===== src/rtl/md_hazard_ctrl_pkg.sv =====
`default_nettype none
// ============================================================================
//  Module   : md_hazard_ctrl_pkg
//  Purpose  : Shared multiply/divide op encodings, HI/LO read select value
//             and op classification helpers.
//  Revision : 1.0 - initial release
// ============================================================================
package md_hazard_ctrl_pkg;

  typedef enum logic [3:0] {
    MDOP_NONE  = 4'd0,
    MDOP_MULT  = 4'd1,
    MDOP_MULTU = 4'd2,
    MDOP_DIV   = 4'd3,
    MDOP_DIVU  = 4'd4,
    MDOP_MFHI  = 4'd5,
    MDOP_MFLO  = 4'd6,
    MDOP_MTHI  = 4'd7,
    MDOP_MTLO  = 4'd8
  } mdop_e;

  // hilo_sel value that selects HI
  localparam logic MULDIV_HIGH = 1'b1;

  // Ops that occupy the arithmetic unit
  function automatic logic is_arith(input logic [3:0] op);
    return (op == MDOP_MULT) || (op == MDOP_MULTU) ||
           (op == MDOP_DIV)  || (op == MDOP_DIVU);
  endfunction

  // Any multiply/divide-family op, including HI/LO moves
  function automatic logic is_md(input logic [3:0] op);
    return (op != MDOP_NONE);
  endfunction

  // Ops that take the long (divide) latency
  function automatic logic is_div(input logic [3:0] op);
    return (op == MDOP_DIV) || (op == MDOP_DIVU);
  endfunction

endpackage : md_hazard_ctrl_pkg
`default_nettype wire


===== src/rtl/md_hazard_ctrl_if.sv =====
`default_nettype none
// ============================================================================
//  Module   : md_hazard_ctrl_if
//  Purpose  : Pipeline-side bundle of the multiply/divide hazard controller.
//             master = pipeline / arithmetic unit, slave = controller.
//  Revision : 1.0 - initial release
// ============================================================================
interface md_hazard_ctrl_if;
  import md_hazard_ctrl_pkg::*;

  // D/E stage op information and operands
  logic        d_valid;
  logic [3:0]  d_md_op;
  logic        e_valid;
  logic [3:0]  e_md_op;
  logic [31:0] e_rs;
  logic [31:0] arith_hi;
  logic [31:0] arith_lo;
  logic        hilo_sel;

  // Controller responses
  logic        md_start;
  logic        md_busy;
  logic        stall_d;
  logic [31:0] hilo_rdata;
  logic [31:0] hi_q;
  logic [31:0] lo_q;
  logic        err;

  modport master (
    output d_valid, d_md_op, e_valid, e_md_op, e_rs, arith_hi, arith_lo, hilo_sel,
    input  md_start, md_busy, stall_d, hilo_rdata, hi_q, lo_q, err
  );

  modport slave (
    input  d_valid, d_md_op, e_valid, e_md_op, e_rs, arith_hi, arith_lo, hilo_sel,
    output md_start, md_busy, stall_d, hilo_rdata, hi_q, lo_q, err
  );

endinterface : md_hazard_ctrl_if
`default_nettype wire


===== src/rtl/md_hazard_ctrl_countdown.sv =====
`default_nettype none
// ============================================================================
//  Module   : md_countdown
//  Purpose  : Loadable down-counter timing the arithmetic unit latency.
//             Load has priority over decrement; decrement stops at zero.
//  Revision : 1.0 - initial release
// ============================================================================
module md_countdown #(
  parameter int unsigned CNT_W = 4
) (
  input  wire logic             clk,
  input  wire logic             reset,
  input  wire logic             i_load,
  input  wire logic [CNT_W-1:0] i_load_val,
  input  wire logic             i_dec,
  output logic                  o_zero
);

  logic [CNT_W-1:0] r_cnt;

  // Counter register: load on issue, otherwise count down towards zero
  always_ff @(posedge clk) begin
    if (reset) begin
      r_cnt <= '0;
    end else if (i_load) begin
      r_cnt <= i_load_val;
    end else if (i_dec && (r_cnt != '0)) begin
      r_cnt <= r_cnt - 1'b1;
    end
  end

  assign o_zero = (r_cnt == '0);

endmodule : md_countdown
`default_nettype wire


===== src/rtl/md_hazard_ctrl.sv =====
`default_nettype none
// ============================================================================
//  Module   : md_hazard_ctrl
//  Purpose  : Issue/hazard control for the multiply/divide unit. Fires start
//             pulses, times unit latency, holds the result until the latency
//             expires, owns HI/LO and raises the D-stage stall.
//  Revision : 1.0 - initial release
// ============================================================================
module md_hazard_ctrl
  import md_hazard_ctrl_pkg::*;
#(
  parameter int unsigned MUL_LAT = 5,
  parameter int unsigned DIV_LAT = 10,
  // 2**CNT_W must exceed DIV_LAT so the loaded value fits
  parameter int unsigned CNT_W   = 4
) (
  input  wire logic       clk,
  input  wire logic       reset,
  md_hazard_ctrl_if.slave bus
);

  localparam logic [0:0] c_ST_IDLE = 1'b0;
  localparam logic [0:0] c_ST_BUSY = 1'b1;

  localparam logic [CNT_W-1:0] c_MUL_LOAD = CNT_W'(MUL_LAT - 1);
  localparam logic [CNT_W-1:0] c_DIV_LOAD = CNT_W'(DIV_LAT - 1);

  logic [0:0]       r_state;
  logic [0:0]       w_state_nxt;
  logic [31:0]      r_pend_hi;
  logic [31:0]      r_pend_lo;
  logic [31:0]      r_hi;
  logic [31:0]      r_lo;
  logic             r_err;

  logic             w_idle;
  logic             w_busy;
  logic             w_md_start;
  logic             w_commit;
  logic             w_violation;
  logic             w_cnt_zero;
  logic             w_e_md;
  logic [CNT_W-1:0] w_load_val;

  assign w_e_md     = bus.e_valid & is_md(bus.e_md_op);
  assign w_load_val = is_div(bus.e_md_op) ? c_DIV_LOAD : c_MUL_LOAD;

  md_countdown #(
    .CNT_W (CNT_W)
  ) u_countdown (
    .clk        (clk),
    .reset      (reset),
    .i_load     (w_md_start),
    .i_load_val (w_load_val),
    .i_dec      (w_busy),
    .o_zero     (w_cnt_zero)
  );

  // FSM state register
  always_ff @(posedge clk) begin
    if (reset) begin
      r_state <= c_ST_IDLE;
    end else begin
      r_state <= w_state_nxt;
    end
  end

  // FSM next state: leave IDLE on issue, return once the countdown hits zero
  always_comb begin
    w_state_nxt = r_state;
    case (r_state)
      c_ST_IDLE: if (w_md_start) w_state_nxt = c_ST_BUSY;
      c_ST_BUSY: if (w_cnt_zero) w_state_nxt = c_ST_IDLE;
      default:   w_state_nxt = c_ST_IDLE;
    endcase
  end

  // FSM outputs: issue pulse, occupancy, commit strobe and protocol check
  always_comb begin
    w_idle      = (r_state == c_ST_IDLE);
    w_busy      = (r_state == c_ST_BUSY);
    w_md_start  = w_idle & bus.e_valid & is_arith(bus.e_md_op);
    w_commit    = w_busy & w_cnt_zero;
    w_violation = w_busy & w_e_md;
  end

  // Result is captured at issue; the arithmetic inputs may change afterwards
  always_ff @(posedge clk) begin
    if (reset) begin
      r_pend_hi <= '0;
      r_pend_lo <= '0;
    end else if (w_md_start) begin
      r_pend_hi <= bus.arith_hi;
      r_pend_lo <= bus.arith_lo;
    end
  end

  // Architectural HI/LO: latency-expired commit or direct move while idle
  always_ff @(posedge clk) begin
    if (reset) begin
      r_hi <= '0;
      r_lo <= '0;
    end else if (w_commit) begin
      r_hi <= r_pend_hi;
      r_lo <= r_pend_lo;
    end else if (w_idle && bus.e_valid) begin
      if (bus.e_md_op == MDOP_MTHI) r_hi <= bus.e_rs;
      if (bus.e_md_op == MDOP_MTLO) r_lo <= bus.e_rs;
    end
  end

  // Sticky flag for any md op reaching E while the unit is occupied
  always_ff @(posedge clk) begin
    if (reset) begin
      r_err <= 1'b0;
    end else if (w_violation) begin
      r_err <= 1'b1;
    end
  end

  assign bus.md_start   = w_md_start;
  assign bus.md_busy    = w_busy;
  assign bus.stall_d    = bus.d_valid & is_md(bus.d_md_op) & (w_md_start | w_busy);
  assign bus.hilo_rdata = (bus.hilo_sel == MULDIV_HIGH) ? r_hi : r_lo;
  assign bus.hi_q       = r_hi;
  assign bus.lo_q       = r_lo;
  assign bus.err        = r_err;

endmodule : md_hazard_ctrl
`default_nettype wire


===== src/flat_wrapper.sv =====
// flat-port wrapper written by rule: the top's interface ports become plain ports
module md_hazard_ctrl_flat import md_hazard_ctrl_pkg::*;
#(
  parameter int unsigned MUL_LAT = 5,
  parameter int unsigned DIV_LAT = 10,
                                                          
  parameter int unsigned CNT_W   = 4
)
  (clk, reset, bus_d_valid, bus_d_md_op, bus_e_valid, bus_e_md_op, bus_e_rs, bus_arith_hi, bus_arith_lo, bus_hilo_sel, bus_md_start, bus_md_busy, bus_stall_d, bus_hilo_rdata, bus_hi_q, bus_lo_q, bus_err);
  md_hazard_ctrl_if bus_i ();
  input  wire logic clk;
  input  wire logic reset;
  input wire logic [$bits(bus_i.d_valid)-1:0] bus_d_valid;
  input wire logic [$bits(bus_i.d_md_op)-1:0] bus_d_md_op;
  input wire logic [$bits(bus_i.e_valid)-1:0] bus_e_valid;
  input wire logic [$bits(bus_i.e_md_op)-1:0] bus_e_md_op;
  input wire logic [$bits(bus_i.e_rs)-1:0] bus_e_rs;
  input wire logic [$bits(bus_i.arith_hi)-1:0] bus_arith_hi;
  input wire logic [$bits(bus_i.arith_lo)-1:0] bus_arith_lo;
  input wire logic [$bits(bus_i.hilo_sel)-1:0] bus_hilo_sel;
  output wire logic [$bits(bus_i.md_start)-1:0] bus_md_start;
  output wire logic [$bits(bus_i.md_busy)-1:0] bus_md_busy;
  output wire logic [$bits(bus_i.stall_d)-1:0] bus_stall_d;
  output wire logic [$bits(bus_i.hilo_rdata)-1:0] bus_hilo_rdata;
  output wire logic [$bits(bus_i.hi_q)-1:0] bus_hi_q;
  output wire logic [$bits(bus_i.lo_q)-1:0] bus_lo_q;
  output wire logic [$bits(bus_i.err)-1:0] bus_err;
  assign bus_i.d_valid = bus_d_valid;
  assign bus_i.d_md_op = bus_d_md_op;
  assign bus_i.e_valid = bus_e_valid;
  assign bus_i.e_md_op = bus_e_md_op;
  assign bus_i.e_rs = bus_e_rs;
  assign bus_i.arith_hi = bus_arith_hi;
  assign bus_i.arith_lo = bus_arith_lo;
  assign bus_i.hilo_sel = bus_hilo_sel;
  assign bus_md_start = bus_i.md_start;
  assign bus_md_busy = bus_i.md_busy;
  assign bus_stall_d = bus_i.stall_d;
  assign bus_hilo_rdata = bus_i.hilo_rdata;
  assign bus_hi_q = bus_i.hi_q;
  assign bus_lo_q = bus_i.lo_q;
  assign bus_err = bus_i.err;
  md_hazard_ctrl #(.MUL_LAT(MUL_LAT), .DIV_LAT(DIV_LAT), .CNT_W(CNT_W)) u_core (.clk(clk), .reset(reset), .bus(bus_i));
endmodule

===== config.mk =====
export PLATFORM = ihp-sg13g2
export DESIGN_NAME = md_hazard_ctrl_flat
export DESIGN_NICKNAME = d
export VERILOG_FILES = /design/src/rtl/md_hazard_ctrl_pkg.sv /design/src/rtl/md_hazard_ctrl_if.sv /design/src/rtl/md_hazard_ctrl_countdown.sv /design/src/rtl/md_hazard_ctrl.sv /design/src/flat_wrapper.sv
export SDC_FILE = /design/constraint.sdc
export NUM_CORES = 1
export LEC_CHECK = 0
export ABC_AREA = 0
export ABC_CLOCK_PERIOD_IN_PS = 2400
export BUFFER_PORTS_ARGS = -buffer_cell sg13g2_buf_4
export CAP_MARGIN = 20
export CELL_PAD_IN_SITES_DETAIL_PLACEMENT = 1
export CELL_PAD_IN_SITES_GLOBAL_PLACEMENT = 1
export CORE_MARGIN = 20
export CORE_UTILIZATION = 45
export DETAILED_ROUTE_END_ITERATION = 8
export PLACE_DENSITY_LB_ADDON = 0.1
export SYNTH_ARGS = -nofsm -noshare
export SYNTH_HDL_FRONTEND = slang
export SYNTH_SLANG_ARGS = --single-unit

===== constraint.sdc =====
create_clock -name clk -period 2.4 [get_ports clk]
set_input_delay 0.48 -clock clk [delete_from_list [all_inputs] [get_ports clk]]
set_output_delay 0.48 -clock clk [all_outputs]
set_load 0.05 [all_outputs]

# Yosys cells after proc, flatten, opt, wreduce, memory -nomap -nowiden
# Index checks and enable logic that the tools add are counted.
[word_totals]
latchBits = 0
mem_bits_ro = 0
wordCells = 52
ram_bits = 0
n_memories = 0
inputBits = 109
regBits = 134
[classes]
n_bitwise = 9
div_mod_pow = 0
shifts = 0
mul = 0
order_cmp = 0
reduce_logical = 16
mux = 13
addsub = 1
n_eq_ne = 6
[ops]
columns = ["operator", "n"]
rows = [
  ["$mux 32", 7],
  ["$mux 4", 3],
  ["$reduce_bool 4->1", 3],
  ["$eq 4x2->1 const B", 2],
  ["$eq 4x3->1 const B", 2],
  ["$reduce_bool 2->1", 4],
  ["$and 1x1->1", 7],
  ["$eq 4x1->1 const B", 1],
  ["$eq 4x4->1 const B", 1],
  ["$logic_not 4->1", 1],
  ["$logic_or 1x1->1", 4],
  ["$reduce_and 2->1", 2],
  ["$sub 4x1->4 const B", 1],
  ["$logic_and 1x1->1", 2],
  ["$mux 1", 2],
  ["$pmux 1 s2", 1],
  ["$not 1->1", 1],
  ["$or 1x1->1", 1],
]

# Longest topological paths before layout
# Gate-level depths: netlist of the first run.
[depth]
word_depth = 7
mapped_depth = 10
ltp_nobuf = 5

# By module
# Synthesis of the first run repeated with hierarchy kept, for this count alone.
[unflattened]
cells_unflattened = 736
area_unflattened_um2 = 12575.6
[by_module_without_submodules]
columns = ["module", "seq_area_each_um2", "n_inst", "cells_per_inst", "area_per_inst_um2"]
rows = [
  ["md_hazard_ctrl", 6368.5, 1, 707, 12129.3],
  ["md_countdown", 196.0, 1, 29, 446.3],
]

# Worst setup path before layout of the first run
# OpenSTA, ideal clock, no wires.
[synth_timing]
path_type = "input port to output port"
startpoint = "in bus_e_md_op[2]"
endpoint = "out bus_stall_d"
setup_slack_ps = 300
path_stages = 9
required_time_ps = 1920
n_path_buf = 4
t_arrival_ps = 1620
cell_sequence = "buf_8 or3_1 buf_8 nand4_1 buf_8 inv_16 buf_8 nor2_1 nor3_1"
[synth_between]
elab_chain_cells = 7
elab_cells_between_ends = 10
[synth_lines]
columns = ["item", "line", "text"]
rows = [
  ["start, declared", "flat_wrapper.sv:16", "input wire logic [$bits(bus_i.e_md_op)-1:0] bus_e_md_op;"],
  ["$eq 4x1->1 / $eq 4x2->1 (equally long branches)", "md_hazard_ctrl_pkg.sv:27", "return (op == MDOP_MULT) || (op == MDOP_MULTU) ||"],
  ["$logic_or 1x1->1 (2 in series)", "md_hazard_ctrl_pkg.sv:27", ""],
  ["$logic_or 1x1->1 *", "md_hazard_ctrl_pkg.sv:28", "(op == MDOP_DIV) || (op == MDOP_DIVU);"],
  ["$and 1x1->1 *", "md_hazard_ctrl.sv:82", "w_md_start = w_idle & bus.e_valid & is_arith(bus.e_md_op);"],
  ["named net bus_md_start", "flat_wrapper.sv:21", "output wire logic [$bits(bus_i.md_start)-1:0] bus_md_start;"],
  ["$or 1x1->1 *", "md_hazard_ctrl.sv:123", "assign bus.stall_d = bus.d_valid & is_md(bus.d_md_op) & (w_md_start | w_busy);"],
  ["$and 1x1->1 *", "md_hazard_ctrl.sv:123", ""],
  ["end, declared", "flat_wrapper.sv:23", "output wire logic [$bits(bus_i.stall_d)-1:0] bus_stall_d;"],
]
# Mark *: on every way through the listed nets, which the timed path passes. The rest lies on a longest branch.

# Final worst setup path of the first run
[layout_timing]
startpoint = "in bus_e_md_op[1]"
endpoint = "out bus_stall_d"
[layout_between]
elab_chain_cells = 7
elab_cells_between_ends = 10
[layout_lines]
columns = ["item", "line"]
rows = [
  ["$eq 4x1->1 / $eq 4x2->1 (equally long branches)", "md_hazard_ctrl_pkg.sv:27"],
  ["$logic_or 1x1->1 (2 in series)", "md_hazard_ctrl_pkg.sv:27"],
  ["$logic_or 1x1->1 *", "md_hazard_ctrl_pkg.sv:28"],
  ["$and 1x1->1 *", "md_hazard_ctrl.sv:82"],
  ["$or 1x1->1 *", "md_hazard_ctrl.sv:123"],
  ["$and 1x1->1 *", "md_hazard_ctrl.sv:123"],
]
# Every way passes the cells marked *; elsewhere a longest branch is shown, timed or not.

==> run_summary.xml, run 1 <==
<?xml version="1.0" encoding="UTF-8"?>
<metrics>
  <group name="setup_path">
    <metric name="cp_cell_sequence" unit="">buf_4 -&gt; or3_1 -&gt; nand4_1 -&gt; buf_1 -&gt; inv_16 -&gt; nor2_1 -&gt; nor3_1 -&gt; buf_4</metric>
    <metric name="worst-endpoint-arrival" unit="ps">1470</metric>
    <metric name="critical_path.reg2reg.endpoint" unit="">u_core.bus.lo_q[30]</metric>
    <metric name="timing.critical_path.slowest_stage_cell" unit="">sg13g2_buf_1</metric>
    <metric name="timing.reg2reg.setup_slack" unit="ps">710</metric>
    <metric name="worst_path_dominant_cell_family" unit="">buffers and inverters</metric>
    <metric name="worstSetupPathType" unit="">primary input to output port</metric>
    <metric name="reg2reg_from" unit="">u_core.bus.md_busy</metric>
    <metric name="end_kind" unit="">output port</metric>
    <metric name="worst_path_most_repeated_cell" unit="">sg13g2_buf_4</metric>
    <metric name="worst-endpoint-required" unit="ps">1920</metric>
    <metric name="critical_path.n_buffers_inverters" unit="">4</metric>
    <metric name="reg2reg_depth" unit="">8</metric>
    <metric name="worstSetupStartpointType" unit="">primary input</metric>
    <metric name="slowest_delay" unit="ps">210</metric>
    <metric name="crit_path_max_fanout" unit="">8</metric>
  </group>
  <group name="yosys">
    <metric name="synth_top_cells_by_area" unit="">sg13g2_dfrbpq_1, sg13g2_a21oi_1, sg13g2_nand2_1</metric>
    <metric name="yosysSeqAreaShare" unit="%">51.47</metric>
    <metric name="share_of_yosys_cell_area_claimed_by_the_top_area_cell_type" unit="%">51.47</metric>
    <metric name="synth-seq-cells" unit="">134</metric>
    <metric name="syn-mean-instance-area" unit="sq um">17.05</metric>
    <metric name="yosys_warnings" unit="">1</metric>
    <metric name="post_synth_inst_count" unit="">748</metric>
    <metric name="ys_types" unit="">32</metric>
    <metric name="synth.cell_area" unit="sq um">12760</metric>
    <metric name="synthDominantAreaCellType" unit="">sg13g2_dfrbpq_1</metric>
    <metric name="synth-main-ff-cell" unit="">sg13g2_dfrbpq_1</metric>
  </group>
  <group name="flow_run">
    <metric name="max-cap-violations" unit="">0</metric>
  </group>
  <group name="placement">
    <metric name="gp_congestion" unit="">0.5638</metric>
    <metric name="place_hpwl" unit="um">27540</metric>
    <metric name="dp.cells" unit="">1109</metric>
    <metric name="port_buffers" unit="">208</metric>
    <metric name="preCtsSetupSlack" unit="ps">404.5</metric>
  </group>
  <group name="min_path">
    <metric name="worst_hold_class" unit="">primary input to flop</metric>
    <metric name="hold_crit_start" unit="">bus_arith_hi[25]</metric>
    <metric name="hold-path-cell-count" unit="">3</metric>
    <metric name="worst_hold_path.endpoint" unit="">u_core.r_pend_hi[25]</metric>
  </group>
  <group name="final_layout">
    <metric name="final_cells" unit="">1164</metric>
    <metric name="layout.nets" unit="">1269</metric>
    <metric name="insertedDiodeCount" unit="">0</metric>
    <metric name="final_layout_size_suffix_gt1_share" unit="%">27.92</metric>
    <metric name="most-common-layout-cells" unit="">sg13g2_buf_4, sg13g2_nand2_1, sg13g2_a21oi_1, sg13g2_dfrbpq_1, sg13g2_tiehi</metric>
    <metric name="fin_util" unit="%">65.65</metric>
    <metric name="layout_filler_cell_count" unit="">1788</metric>
    <metric name="flow.area_growth_from_synthesis" unit="%">40.55</metric>
    <metric name="layout_commonest_cell" unit="">sg13g2_buf_4</metric>
  </group>
  <group name="timing">
    <metric name="fin_crit_sh" unit="%">81.21</metric>
    <metric name="post-route-min-period" unit="ps">1949</metric>
    <metric name="timing.final.ws_setup" unit="ps">450.9</metric>
    <metric name="slew_headroom" unit="%">81.70</metric>
    <metric name="final_setup_vio_count" unit="">0</metric>
    <metric name="hold_violations" unit="">0</metric>
    <metric name="setup_repair_after_global_routing_missed_its_margin" unit="">no</metric>
    <metric name="fanout_violations" unit="">1</metric>
    <metric name="fin_skew" unit="ps">6.434</metric>
    <metric name="drv_slew" unit="">0</metric>
    <metric name="fmaxAchievable" unit="MHz">513.1</metric>
    <metric name="worst_slew_pin_slew" unit="ps">459.0</metric>
    <metric name="timing.setup.tns" unit="ps">0</metric>
  </group>
  <group name="power_and_ir_drop">
    <metric name="share_clk_of_total_power" unit="%">41.9</metric>
    <metric name="power.switching" unit="mW">1.303</metric>
    <metric name="power_per_cell_area" unit="nW/um^2">375.0</metric>
    <metric name="worst_ir_drop_vdd" unit="mV">7.199</metric>
    <metric name="p_leak" unit="nW">603.9</metric>
    <metric name="p_int" unit="mW">5.419</metric>
    <metric name="switch_share" unit="%">19.39</metric>
    <metric name="power.total" unit="mW">6.723</metric>
    <metric name="power.share.sequential" unit="%">47.8</metric>
    <metric name="comb_power_share" unit="%">10.3</metric>
  </group>
  <group name="global_route">
    <metric name="first_global_vias" unit="">6962</metric>
    <metric name="largest_net_degree_at_the_start_of_global_routing" unit="">17</metric>
    <metric name="grt_first_pass_wirelength" unit="um">51220</metric>
    <metric name="antenna_found_initial" unit="">0</metric>
    <metric name="grt.total_usage" unit="%">10.68</metric>
    <metric name="grt_overflow" unit="">0</metric>
  </group>
  <group name="clock_network">
    <metric name="htree_levels" unit="">5</metric>
    <metric name="cts_max_path_buffers" unit="">3</metric>
    <metric name="ctsHoldBuffers" unit="">0</metric>
    <metric name="clk-insertion-delay-late" unit="ps">370</metric>
    <metric name="cts_made_buffers" unit="">49</metric>
    <metric name="tritoncts" unit="">built</metric>
    <metric name="post_cts_resize_count" unit="">0</metric>
    <metric name="clock-root-buffer" unit="">sg13g2_buf_8</metric>
    <metric name="clk_transition_reported_paths" unit="ps">20</metric>
    <metric name="setup_repair_bufs_after_cts" unit="">0</metric>
    <metric name="number_of_sinks_handled_by_clock_tree_synthesis" unit="">134</metric>
  </group>
  <group name="route">
    <metric name="vias_per_cell" unit="">5.450</metric>
    <metric name="1st_pass_router_iterations" unit="">4</metric>
    <metric name="avgRoutedWirePerCell" unit="um">29.71</metric>
    <metric name="num_vias" unit="">6344</metric>
    <metric name="total_drc_errors_in_the_routed_layout" unit="">0</metric>
    <metric name="route.final.wire_length" unit="um">34580</metric>
    <metric name="drtAntennaViolNets" unit="">0</metric>
    <metric name="first_iter_violations" unit="">234</metric>
  </group>
  <group name="floorplanning">
    <metric name="core" unit="sq um">27310</metric>
    <metric name="die_h" unit="um">208.4</metric>
    <metric name="std_cell_rows" unit="">43</metric>
    <metric name="chipWidth" unit="um">208.4</metric>
    <metric name="floorplan.tapcells" unit="">0</metric>
    <metric name="initial_utilization" unit="%">46.71</metric>
    <metric name="io_pins" unit="">209</metric>
    <metric name="floorplan.die_area" unit="sq um">43410</metric>
  </group>
  <group name="status">
    <metric name="violations" unit="">fanout limit</metric>
    <metric name="outcome" unit="">finished, violations left</metric>
  </group>
</metrics>
==> registers in the layout (all words and copies together), names as in the netlist <==
signal and flops:
u_core.r_pend_hi 32, u_core.bus.err 1, u_core.r_pend_lo 32, u_core.u_countdown.r_cnt 4, u_core.bus.md_busy 1, u_core.bus.lo_q 32
u_core.bus.hi_q 32
==> area by class of cell <==
class	instances	area, sq um	share of cell area (%)
Clock buffer	49	1504	8.390
Timing Repair Buffer	296	3671	20.47
Tie cell	134	972.5	5.425
Multi-Input combinational cell	530	5073	28.30
Clock inverter	6	32.66	0.1822
Inverter	15	110.7	0.6173
Sequential cell	134	6565	36.62
==> power groups by stage <==
stage | clock (mW) | combinational [mW] | sequential [mW]
final | 2.82 | 0.690 | 3.21
after CTS | 2.83 | 0.692 | 3.22
after global placement | 0 | 0.676 | 3.24
after floorplan | 0 | 0.320 | 3.32
after detailed placement | 0 | 0.685 | 3.24
after global routing | 2.95 | 0.743 | 3.22
==> metal layers <==
layer,wire length (um),global-route usage (%),share of wire (%)
Metal5,0,0,0
Metal2,18330,26.32,53
Metal4,559,0.1034,1.6
Metal3,15690,17.28,45
==> worst register-to-register path: stages (launching register included) <==
cell and delay, ps:
sg13g2_dfrbpq_1 180, sg13g2_buf_1 150, sg13g2_nand2b_1 220, sg13g2_nor2_1 240, sg13g2_buf_1 210, sg13g2_buf_1 170
sg13g2_buf_1 190, sg13g2_a21oi_1 90, sg13g2_a21oi_1 110
==> cells in the mapped netlist (2+ instances only) <==
master,instances
sg13g2_a21oi_1,153
sg13g2_a21oi_2,30
sg13g2_a221oi_1,6
sg13g2_and2_1,2
sg13g2_buf_1,21
sg13g2_buf_16,4
sg13g2_buf_2,14
sg13g2_buf_4,16
sg13g2_buf_8,13
sg13g2_dfrbpq_1,134
sg13g2_inv_1,14
sg13g2_mux2_1,30
sg13g2_nand2_1,157
sg13g2_nand2_2,30
sg13g2_nand2b_1,3
sg13g2_nand3_1,3
sg13g2_nand3b_1,2
sg13g2_nand4_1,2
sg13g2_nor2_1,11
sg13g2_nor3_1,12
sg13g2_o21ai_1,78
sg13g2_or3_1,3
==> kinds of logic after synthesis <==
family | count (synthesis) | share of synthesized area [%]
other | 1 | 0.05690
DFF | 134 | 51.47
muxes | 30 | 4.267
and+or+nand+nor | 233 | 14.98
AOI/OAI and AO/OA | 267 | 20.53
buffers and inverters | 83 | 8.706
==> worst max path at each step <==
| stage | from | to | slack, ps | cells past startpoint |
|---|---|---|---|---|
| 3_3_place_gp | bus_e_md_op[1] | bus_stall_d | 450 | 8 |
| 6_report | bus_e_md_op[1] | bus_stall_d | 450 | 8 |
| 5_1_grt | bus_e_md_op[2] | bus_stall_d | 360 | 8 |
| 2_1_floorplan | bus_e_md_op[2] | bus_stall_d | 300 | 9 |
| 4_1_cts | bus_e_md_op[1] | bus_stall_d | 440 | 8 |
| 3_5_place_dp | bus_e_md_op[1] | u_core.r_pend_hi[11] | 400 | 10 |
==> per-stage QoR <==
stage	instance area, sq um	hold WS [ps]
finish	17930	270.8
global route	17930	242.8
CTS	17930	246.3
detailed placement	16390	288.7
global placement	16390	284.3
floorplan	13720	279.2
No activity file was read; power rests on OpenSTA's default activity.
==> run 2, diff against run 1 <==
- ABC_AREA: 0 -> 1
- ABC_CLOCK_PERIOD_IN_PS: 2400 -> 1900
- CORE_UTILIZATION: 45 -> 43
- clock period: 2.4 -> 1.9 ns (I/O delays scaled with it)
==> run 2 against run 1 <==
  * Non-clock buffer count up 16
  * Via count up 4.4%
  * Routed wire length up 1.6%
  * The run still ends with fanout limit unresolved
  * Clock skew down 0.78 ps
  * Final cell count up 14%
  * Global-route usage down 1.1 points
  * Worst setup slack worse by 240 ps
  * Critical endpoint unchanged
  * Flip-flop and latch count unchanged
  * Combinational power up 38%
==> run_summary.xml, run 2 <==
<?xml version="1.0" encoding="UTF-8"?>
<metrics>
  <group name="final_layout">
    <metric name="final_layout_size_suffix_gt1_share" unit="%">39.56</metric>
    <metric name="layout.nets" unit="">1437</metric>
    <metric name="layout_commonest_cell" unit="">sg13g2_buf_4</metric>
    <metric name="most-common-layout-cells" unit="">sg13g2_buf_4, sg13g2_dfrbpq_1, sg13g2_tiehi, sg13g2_inv_1, sg13g2_o21ai_1</metric>
    <metric name="insertedDiodeCount" unit="">0</metric>
    <metric name="flow.area_growth_from_synthesis" unit="%">36.36</metric>
    <metric name="final_cells" unit="">1332</metric>
    <metric name="layout_filler_cell_count" unit="">2164</metric>
  </group>
  <group name="setup_path">
    <metric name="worst-endpoint-required" unit="ps">1520</metric>
    <metric name="worst-endpoint-arrival" unit="ps">1310</metric>
    <metric name="end_kind" unit="">output port</metric>
    <metric name="worstSetupPathType" unit="">flop to output port</metric>
    <metric name="crit_path_max_fanout" unit="">6</metric>
    <metric name="worstSetupStartpointType" unit="">flop</metric>
    <metric name="reg2reg_depth" unit="">9</metric>
  </group>
  <group name="route">
    <metric name="1st_pass_router_iterations" unit="">4</metric>
    <metric name="total_drc_errors_in_the_routed_layout" unit="">0</metric>
    <metric name="num_vias" unit="">6622</metric>
    <metric name="dr.max_layer_used" unit="">Metal4</metric>
    <metric name="route.final.wire_length" unit="um">35130</metric>
    <metric name="avgRoutedWirePerCell" unit="um">26.37</metric>
    <metric name="route.metal4.wl" unit="um">320</metric>
    <metric name="vias_per_cell" unit="">4.971</metric>
    <metric name="drtAntennaViolNets" unit="">0</metric>
    <metric name="wirelength_metal2" unit="um">19200</metric>
    <metric name="metal3WireLength" unit="um">15600</metric>
    <metric name="first_iter_violations" unit="">194</metric>
  </group>
  <group name="yosys">
    <metric name="yosys_warnings" unit="">1</metric>
    <metric name="synth_top_cells_by_area" unit="">sg13g2_dfrbpq_1, sg13g2_a21oi_2, sg13g2_nor2_2</metric>
    <metric name="yosys.cell_count.top_type" unit="">sg13g2_dfrbpq_1</metric>
    <metric name="post_synth_inst_count" unit="">894</metric>
    <metric name="ys_types" unit="">26</metric>
    <metric name="synth.cell_area" unit="sq um">14340</metric>
    <metric name="share_of_yosys_cell_area_claimed_by_the_top_area_cell_type" unit="%">45.79</metric>
    <metric name="syn-mean-instance-area" unit="sq um">16.04</metric>
    <metric name="synthTopCellsByCount" unit="">sg13g2_dfrbpq_1, sg13g2_inv_1, sg13g2_o21ai_1</metric>
    <metric name="yosysSeqAreaShare" unit="%">45.79</metric>
    <metric name="synthDominantAreaCellType" unit="">sg13g2_dfrbpq_1</metric>
    <metric name="synth-main-ff-cell" unit="">sg13g2_dfrbpq_1</metric>
    <metric name="synth-seq-cells" unit="">134</metric>
  </group>
  <group name="floorplanning">
    <metric name="initial_utilization" unit="%">44.24</metric>
    <metric name="die_h" unit="um">222.6</metric>
    <metric name="floorplan.die_area" unit="sq um">49550</metric>
    <metric name="core" unit="sq um">32410</metric>
    <metric name="chipWidth" unit="um">222.6</metric>
    <metric name="io_pins" unit="">209</metric>
    <metric name="std_cell_rows" unit="">47</metric>
    <metric name="floorplan.tapcells" unit="">0</metric>
  </group>
  <group name="clock_network">
    <metric name="ctsHoldBuffers" unit="">0</metric>
    <metric name="number_of_sinks_handled_by_clock_tree_synthesis" unit="">134</metric>
    <metric name="cts_max_path_buffers" unit="">3</metric>
    <metric name="clock-root-buffer" unit="">sg13g2_buf_8</metric>
    <metric name="clk_transition_reported_paths" unit="ps">30</metric>
    <metric name="tritoncts" unit="">built</metric>
    <metric name="cts_made_buffers" unit="">49</metric>
    <metric name="htree_levels" unit="">5</metric>
    <metric name="clk-insertion-delay-late" unit="ps">370</metric>
  </group>
  <group name="global_route">
    <metric name="grt_overflow" unit="">0</metric>
    <metric name="antenna_found_initial" unit="">0</metric>
    <metric name="first_global_vias" unit="">7458</metric>
    <metric name="largest_net_degree_at_the_start_of_global_routing" unit="">17</metric>
    <metric name="grt_first_pass_wirelength" unit="um">53350</metric>
    <metric name="grt.total_usage" unit="%">9.594</metric>
  </group>
  <group name="timing">
    <metric name="fin_crit_sh" unit="%">88.80</metric>
    <metric name="setup_repair_after_global_routing_missed_its_margin" unit="">no</metric>
    <metric name="slew_headroom" unit="%">87.64</metric>
    <metric name="worst_slew_pin_slew" unit="ps">309.8</metric>
    <metric name="final_setup_vio_count" unit="">0</metric>
    <metric name="post-route-min-period" unit="ps">1687</metric>
    <metric name="fin_skew" unit="ps">5.650</metric>
    <metric name="hold_violations" unit="">0</metric>
    <metric name="timing.setup.tns" unit="ps">0</metric>
    <metric name="drv_slew" unit="">0</metric>
    <metric name="fanout_violations" unit="">1</metric>
    <metric name="fmaxAchievable" unit="MHz">592.7</metric>
  </group>
  <group name="status">
    <metric name="violations" unit="">fanout limit</metric>
    <metric name="outcome" unit="">finished, violations left</metric>
  </group>
  <group name="placement">
    <metric name="dp.cells" unit="">1275</metric>
    <metric name="place_hpwl" unit="um">28780</metric>
    <metric name="gp_congestion" unit="">0.5462</metric>
    <metric name="port_buffers" unit="">208</metric>
  </group>
  <group name="power_and_ir_drop">
    <metric name="power_per_cell_area" unit="nW/um^2">438.6</metric>
    <metric name="p_leak" unit="nW">828.0</metric>
    <metric name="worst_ir_drop_vdd" unit="mV">5.397</metric>
  </group>
  <group name="flow_run">
    <metric name="max-cap-violations" unit="">0</metric>
  </group>
  <group name="min_path">
    <metric name="worst_hold_class" unit="">primary input to flop</metric>
    <metric name="hold-path-cell-count" unit="">2</metric>
  </group>
</metrics>
[run 2: metrics by stage]
step	hold WS (ps)	instance area [sq um]	setup WS (ps)	util (%)	power, mW
2_1_floorplan	268.7	15300	145.7	-	4.715
3_3_place_gp	281.1	17990	237.0	55.50	5.017
3_5_place_dp	287.6	17990	70.27	55.53	5.039
4_1_cts	178.6	19530	53.98	60.27	8.614
5_1_grt	178.8	19550	46.66	60.33	8.843
6_report	196.4	19550	212.9	60.33	8.576
[run 2: per-layer routing]
| layer | vias up | GRT usage [%] |
|---|---|---|
| Metal1 | 3676 | - |
| Metal2 | 2902 | 23.92 |
| Metal3 | 44 | 15.35 |
| Metal4 | 0 | 0 |
| Metal5 | - | 0 |
[run 2: logic make-up after synthesis]
group,count (synthesis),share of synthesized area (%)
compound gates,232,17.15
flops,134,45.79
buf+inv,168,13.25
xor+xnor,2,0.2025
simple gates,357,23.56
other cells,1,0.05062
[run 2: cell type report]
type / instances / area, sq um / share of cell area, %
repair buffers: 312 / 4023 / 20.58
clock inverters: 6 / 32.66 / 0.1671
clock buffers: 49 / 1504 / 7.694
inverters: 106 / 584.2 / 2.988
flip-flops and latches: 134 / 6565 / 33.58
tie cells: 134 / 972.5 / 4.974
multi-input cells: 591 / 5870 / 30.02
[run 2: report_power, final]
group          internal [mW]  switching (mW)
Combinational          0.386           0.563
Clock                   2.50            1.06
Sequential              4.01          0.0471
Total                   6.90            1.67
[run 2: path summary, 6_finish.rpt]
path	start	endpoint	slack, ps
setup reg to reg	u_core.u_countdown.r_cnt[0]	u_core.bus.lo_q[28]	310
hold reg to reg	u_core.r_pend_lo[3]	u_core.r_pend_lo[3]	290
hold / removal	reset	u_core.bus.lo_q[17]	200
setup / recovery	u_core.bus.md_busy	bus_stall_d	210
[run 2: critical path, stage by stage (launching register included)]
cell and delay (ps):
sg13g2_dfrbpq_1 230, sg13g2_nor2b_2 120, sg13g2_nand2_2 140, sg13g2_inv_1 140
sg13g2_o21ai_1 80, sg13g2_nor2_1 80, sg13g2_buf_4 150
[run 2: timing repair]
action	4_1_cts	5_1_grt
setup buffers	0	2
gates resized for setup	0	1
endpoints found under the setup margin	0	3
==> run 3, diff against run 2 <==
- PLACE_DENSITY: default -> 0.8
- PLACE_DENSITY_LB_ADDON: 0.1 -> default
==> run 3 against run 2 <==
  * The flow still finishes with violations (fanout limit)
  * Clock power about the same
  * Global-route usage down 0.33 points
  * Sequential share of layout area up 0.30 points
  * Critical path depth is the same
  * Critical endpoint unchanged
  * Largest cell class unchanged
==> run_summary.xml, run 3 (same netlist as run 2, synthesis figures left out) <==
<?xml version="1.0" encoding="UTF-8"?>
<metrics>
  <group name="final_layout">
    <metric name="fin_util" unit="%">59.80</metric>
    <metric name="layout.nets" unit="">1435</metric>
    <metric name="most-common-layout-cells" unit="">sg13g2_buf_4, sg13g2_dfrbpq_1, sg13g2_tiehi, sg13g2_inv_1, sg13g2_o21ai_1</metric>
    <metric name="layout_filler_cell_count" unit="">2233</metric>
    <metric name="layout_commonest_cell" unit="">sg13g2_buf_4</metric>
    <metric name="final_layout_size_suffix_gt1_share" unit="%">39.02</metric>
    <metric name="insertedDiodeCount" unit="">0</metric>
    <metric name="flow.area_growth_from_synthesis" unit="%">35.16</metric>
  </group>
  <group name="setup_path">
    <metric name="timing.critical_path.slowest_stage_cell" unit="">sg13g2_dfrbpq_1</metric>
    <metric name="critical_path.n_buffers_inverters" unit="">2</metric>
    <metric name="cp_cell_sequence" unit="">nor2b_1 -&gt; nand2_2 -&gt; inv_1 -&gt; o21ai_1 -&gt; nor2_1 -&gt; buf_4</metric>
    <metric name="worst-endpoint-arrival" unit="ps">1300</metric>
    <metric name="crit_path_max_fanout" unit="">7</metric>
    <metric name="slowest_delay" unit="ps">220</metric>
    <metric name="worst-endpoint-required" unit="ps">1520</metric>
    <metric name="worstSetupStartpointType" unit="">flop</metric>
    <metric name="worstSetupPathType" unit="">flop to output port</metric>
    <metric name="end_kind" unit="">output port</metric>
    <metric name="worst_path_dominant_cell_family" unit="">simple AND/OR/NAND/NOR gates</metric>
  </group>
  <group name="floorplanning">
    <metric name="std_cell_rows" unit="">47</metric>
    <metric name="chipWidth" unit="um">222.6</metric>
    <metric name="initial_utilization" unit="%">44.24</metric>
    <metric name="floorplan.tapcells" unit="">0</metric>
    <metric name="io_pins" unit="">209</metric>
    <metric name="die_h" unit="um">222.6</metric>
    <metric name="floorplan.die_area" unit="sq um">49550</metric>
    <metric name="core" unit="sq um">32410</metric>
  </group>
  <group name="timing">
    <metric name="final_setup_vio_count" unit="">0</metric>
    <metric name="timing.setup.tns" unit="ps">0</metric>
    <metric name="worst_slew_pin_slew" unit="ps">299.7</metric>
    <metric name="hold_violations" unit="">0</metric>
    <metric name="drv_slew" unit="">0</metric>
    <metric name="fin_crit_sh" unit="%">88.56</metric>
    <metric name="setup_repair_after_global_routing_missed_its_margin" unit="">no</metric>
    <metric name="slew_headroom" unit="%">88.05</metric>
    <metric name="fmaxAchievable" unit="MHz">594.3</metric>
    <metric name="post-route-min-period" unit="ps">1683</metric>
    <metric name="fanout_violations" unit="">1</metric>
    <metric name="fin_skew" unit="ps">7.611</metric>
  </group>
  <group name="global_route">
    <metric name="gr-usage-metal2" unit="%">23.37</metric>
    <metric name="gr-usage-metal3" unit="%">14.55</metric>
    <metric name="grt_first_pass_wirelength" unit="um">51750</metric>
    <metric name="first_global_vias" unit="">7351</metric>
    <metric name="grt_overflow" unit="">0</metric>
    <metric name="gr-max-usage-layer" unit="">Metal2</metric>
    <metric name="largest_net_degree_at_the_start_of_global_routing" unit="">17</metric>
    <metric name="antenna_found_initial" unit="">0</metric>
    <metric name="grt.total_usage" unit="%">9.269</metric>
    <metric name="gr-usage-metal4" unit="%">0.08942</metric>
  </group>
  <group name="power_and_ir_drop">
    <metric name="switch_share" unit="%">19.32</metric>
    <metric name="comb_power_share" unit="%">10.8</metric>
    <metric name="p_leak" unit="nW">823.8</metric>
    <metric name="power.switching" unit="mW">1.648</metric>
    <metric name="p_int" unit="mW">6.881</metric>
    <metric name="power.share.sequential" unit="%">47.6</metric>
    <metric name="worst_ir_drop_vdd" unit="mV">8.243</metric>
    <metric name="share_clk_of_total_power" unit="%">41.6</metric>
    <metric name="power_per_cell_area" unit="nW/um^2">440.2</metric>
  </group>
  <group name="route">
    <metric name="vias_per_cell" unit="">4.965</metric>
    <metric name="num_vias" unit="">6603</metric>
    <metric name="route.metal4.wl" unit="um">438</metric>
    <metric name="metal3WireLength" unit="um">14740</metric>
    <metric name="1st_pass_router_iterations" unit="">5</metric>
    <metric name="total_drc_errors_in_the_routed_layout" unit="">0</metric>
    <metric name="first_iter_violations" unit="">258</metric>
    <metric name="wirelength_metal2" unit="um">18940</metric>
    <metric name="route.final.wire_length" unit="um">34120</metric>
    <metric name="drtAntennaViolNets" unit="">0</metric>
    <metric name="avgRoutedWirePerCell" unit="um">25.65</metric>
  </group>
  <group name="clock_network">
    <metric name="htree_levels" unit="">5</metric>
    <metric name="clk-insertion-delay-late" unit="ps">370</metric>
    <metric name="clk_transition_reported_paths" unit="ps">30</metric>
    <metric name="number_of_sinks_handled_by_clock_tree_synthesis" unit="">134</metric>
    <metric name="tritoncts" unit="">built</metric>
    <metric name="cts_made_buffers" unit="">49</metric>
    <metric name="setup_repair_bufs_after_cts" unit="">0</metric>
    <metric name="clock-root-buffer" unit="">sg13g2_buf_8</metric>
    <metric name="cts_max_path_buffers" unit="">3</metric>
    <metric name="post_cts_resize_count" unit="">0</metric>
    <metric name="ctsHoldBuffers" unit="">0</metric>
  </group>
  <group name="min_path">
    <metric name="worst_hold_class" unit="">primary input to flop</metric>
  </group>
  <group name="placement">
    <metric name="port_buffers" unit="">208</metric>
    <metric name="gp_congestion" unit="">0.5625</metric>
    <metric name="place_hpwl" unit="um">28350</metric>
  </group>
  <group name="flow_run">
    <metric name="max-cap-violations" unit="">0</metric>
  </group>
  <group name="status">
    <metric name="outcome" unit="">finished, violations left</metric>
    <metric name="violations" unit="">fanout limit</metric>
  </group>
</metrics>
==> run 3: changes by cell type in the layout (fill, tap and decap cells not counted), sizes merged <==
cell and change:
buf -2
==> run 3: layout make-up <==
class	count	area, sq um	area share (%)
timing repair buffer	310	3854	19.89
tie	134	972.5	5.019
clock buffer	49	1504	7.762
multi-input combinational	591	5866	30.27
sequential	134	6565	33.88
clock inverter	6	32.66	0.1685
inverter	106	584.2	3.015
==> run 3: worst paths after layout <==
path,depth (start not counted),from,end,slack [ps]
worst min register to register,2,u_core.r_pend_lo[17],u_core.r_pend_lo[17],290
worst max-delay path,6,u_core.bus.md_busy,bus_stall_d,220
worst max register to register,8,u_core.u_countdown.r_cnt[0],u_core.bus.hi_q[18],300
worst min-delay path,2,reset,u_core.bus.hi_q[21],180
==> run 3: per-layer routing <==
metal   up-vias  share of wire [%]
Metal5        -              0.021
Metal3       62                 43
Metal1     3666                  -
Metal4        2                1.3
Metal2     2873                 55
==> run 3: metrics by stage <==
step / hold WS, ps / std cells / setup slack, ps / total power, mW / instance area [sq um]
floorplan: 268.7 / 1027 / 145.7 / 4.715 / 15300
global placement: 280.6 / 1275 / 283.8 / 4.993 / 17840
detailed placement: 285.7 / 1275 / 224.1 / 5.012 / 17840
CTS: 170.0 / 1330 / 171.6 / 8.582 / 19380
global route: 170.6 / 1330 / 66.26 / 8.804 / 19380
finish: 184.3 / 1330 / 217.4 / 8.530 / 19380
==> run 3: power groups by stage <==
stage	Clock [mW]	Sequential, mW	Combinational, mW
2_1_floorplan	0	4.17	0.545
3_3_place_gp	0	4.09	0.906
3_5_place_dp	0	4.09	0.923
4_1_cts	3.59	4.06	0.930
5_1_grt	3.73	4.07	1.01
6_report	3.55	4.06	0.923
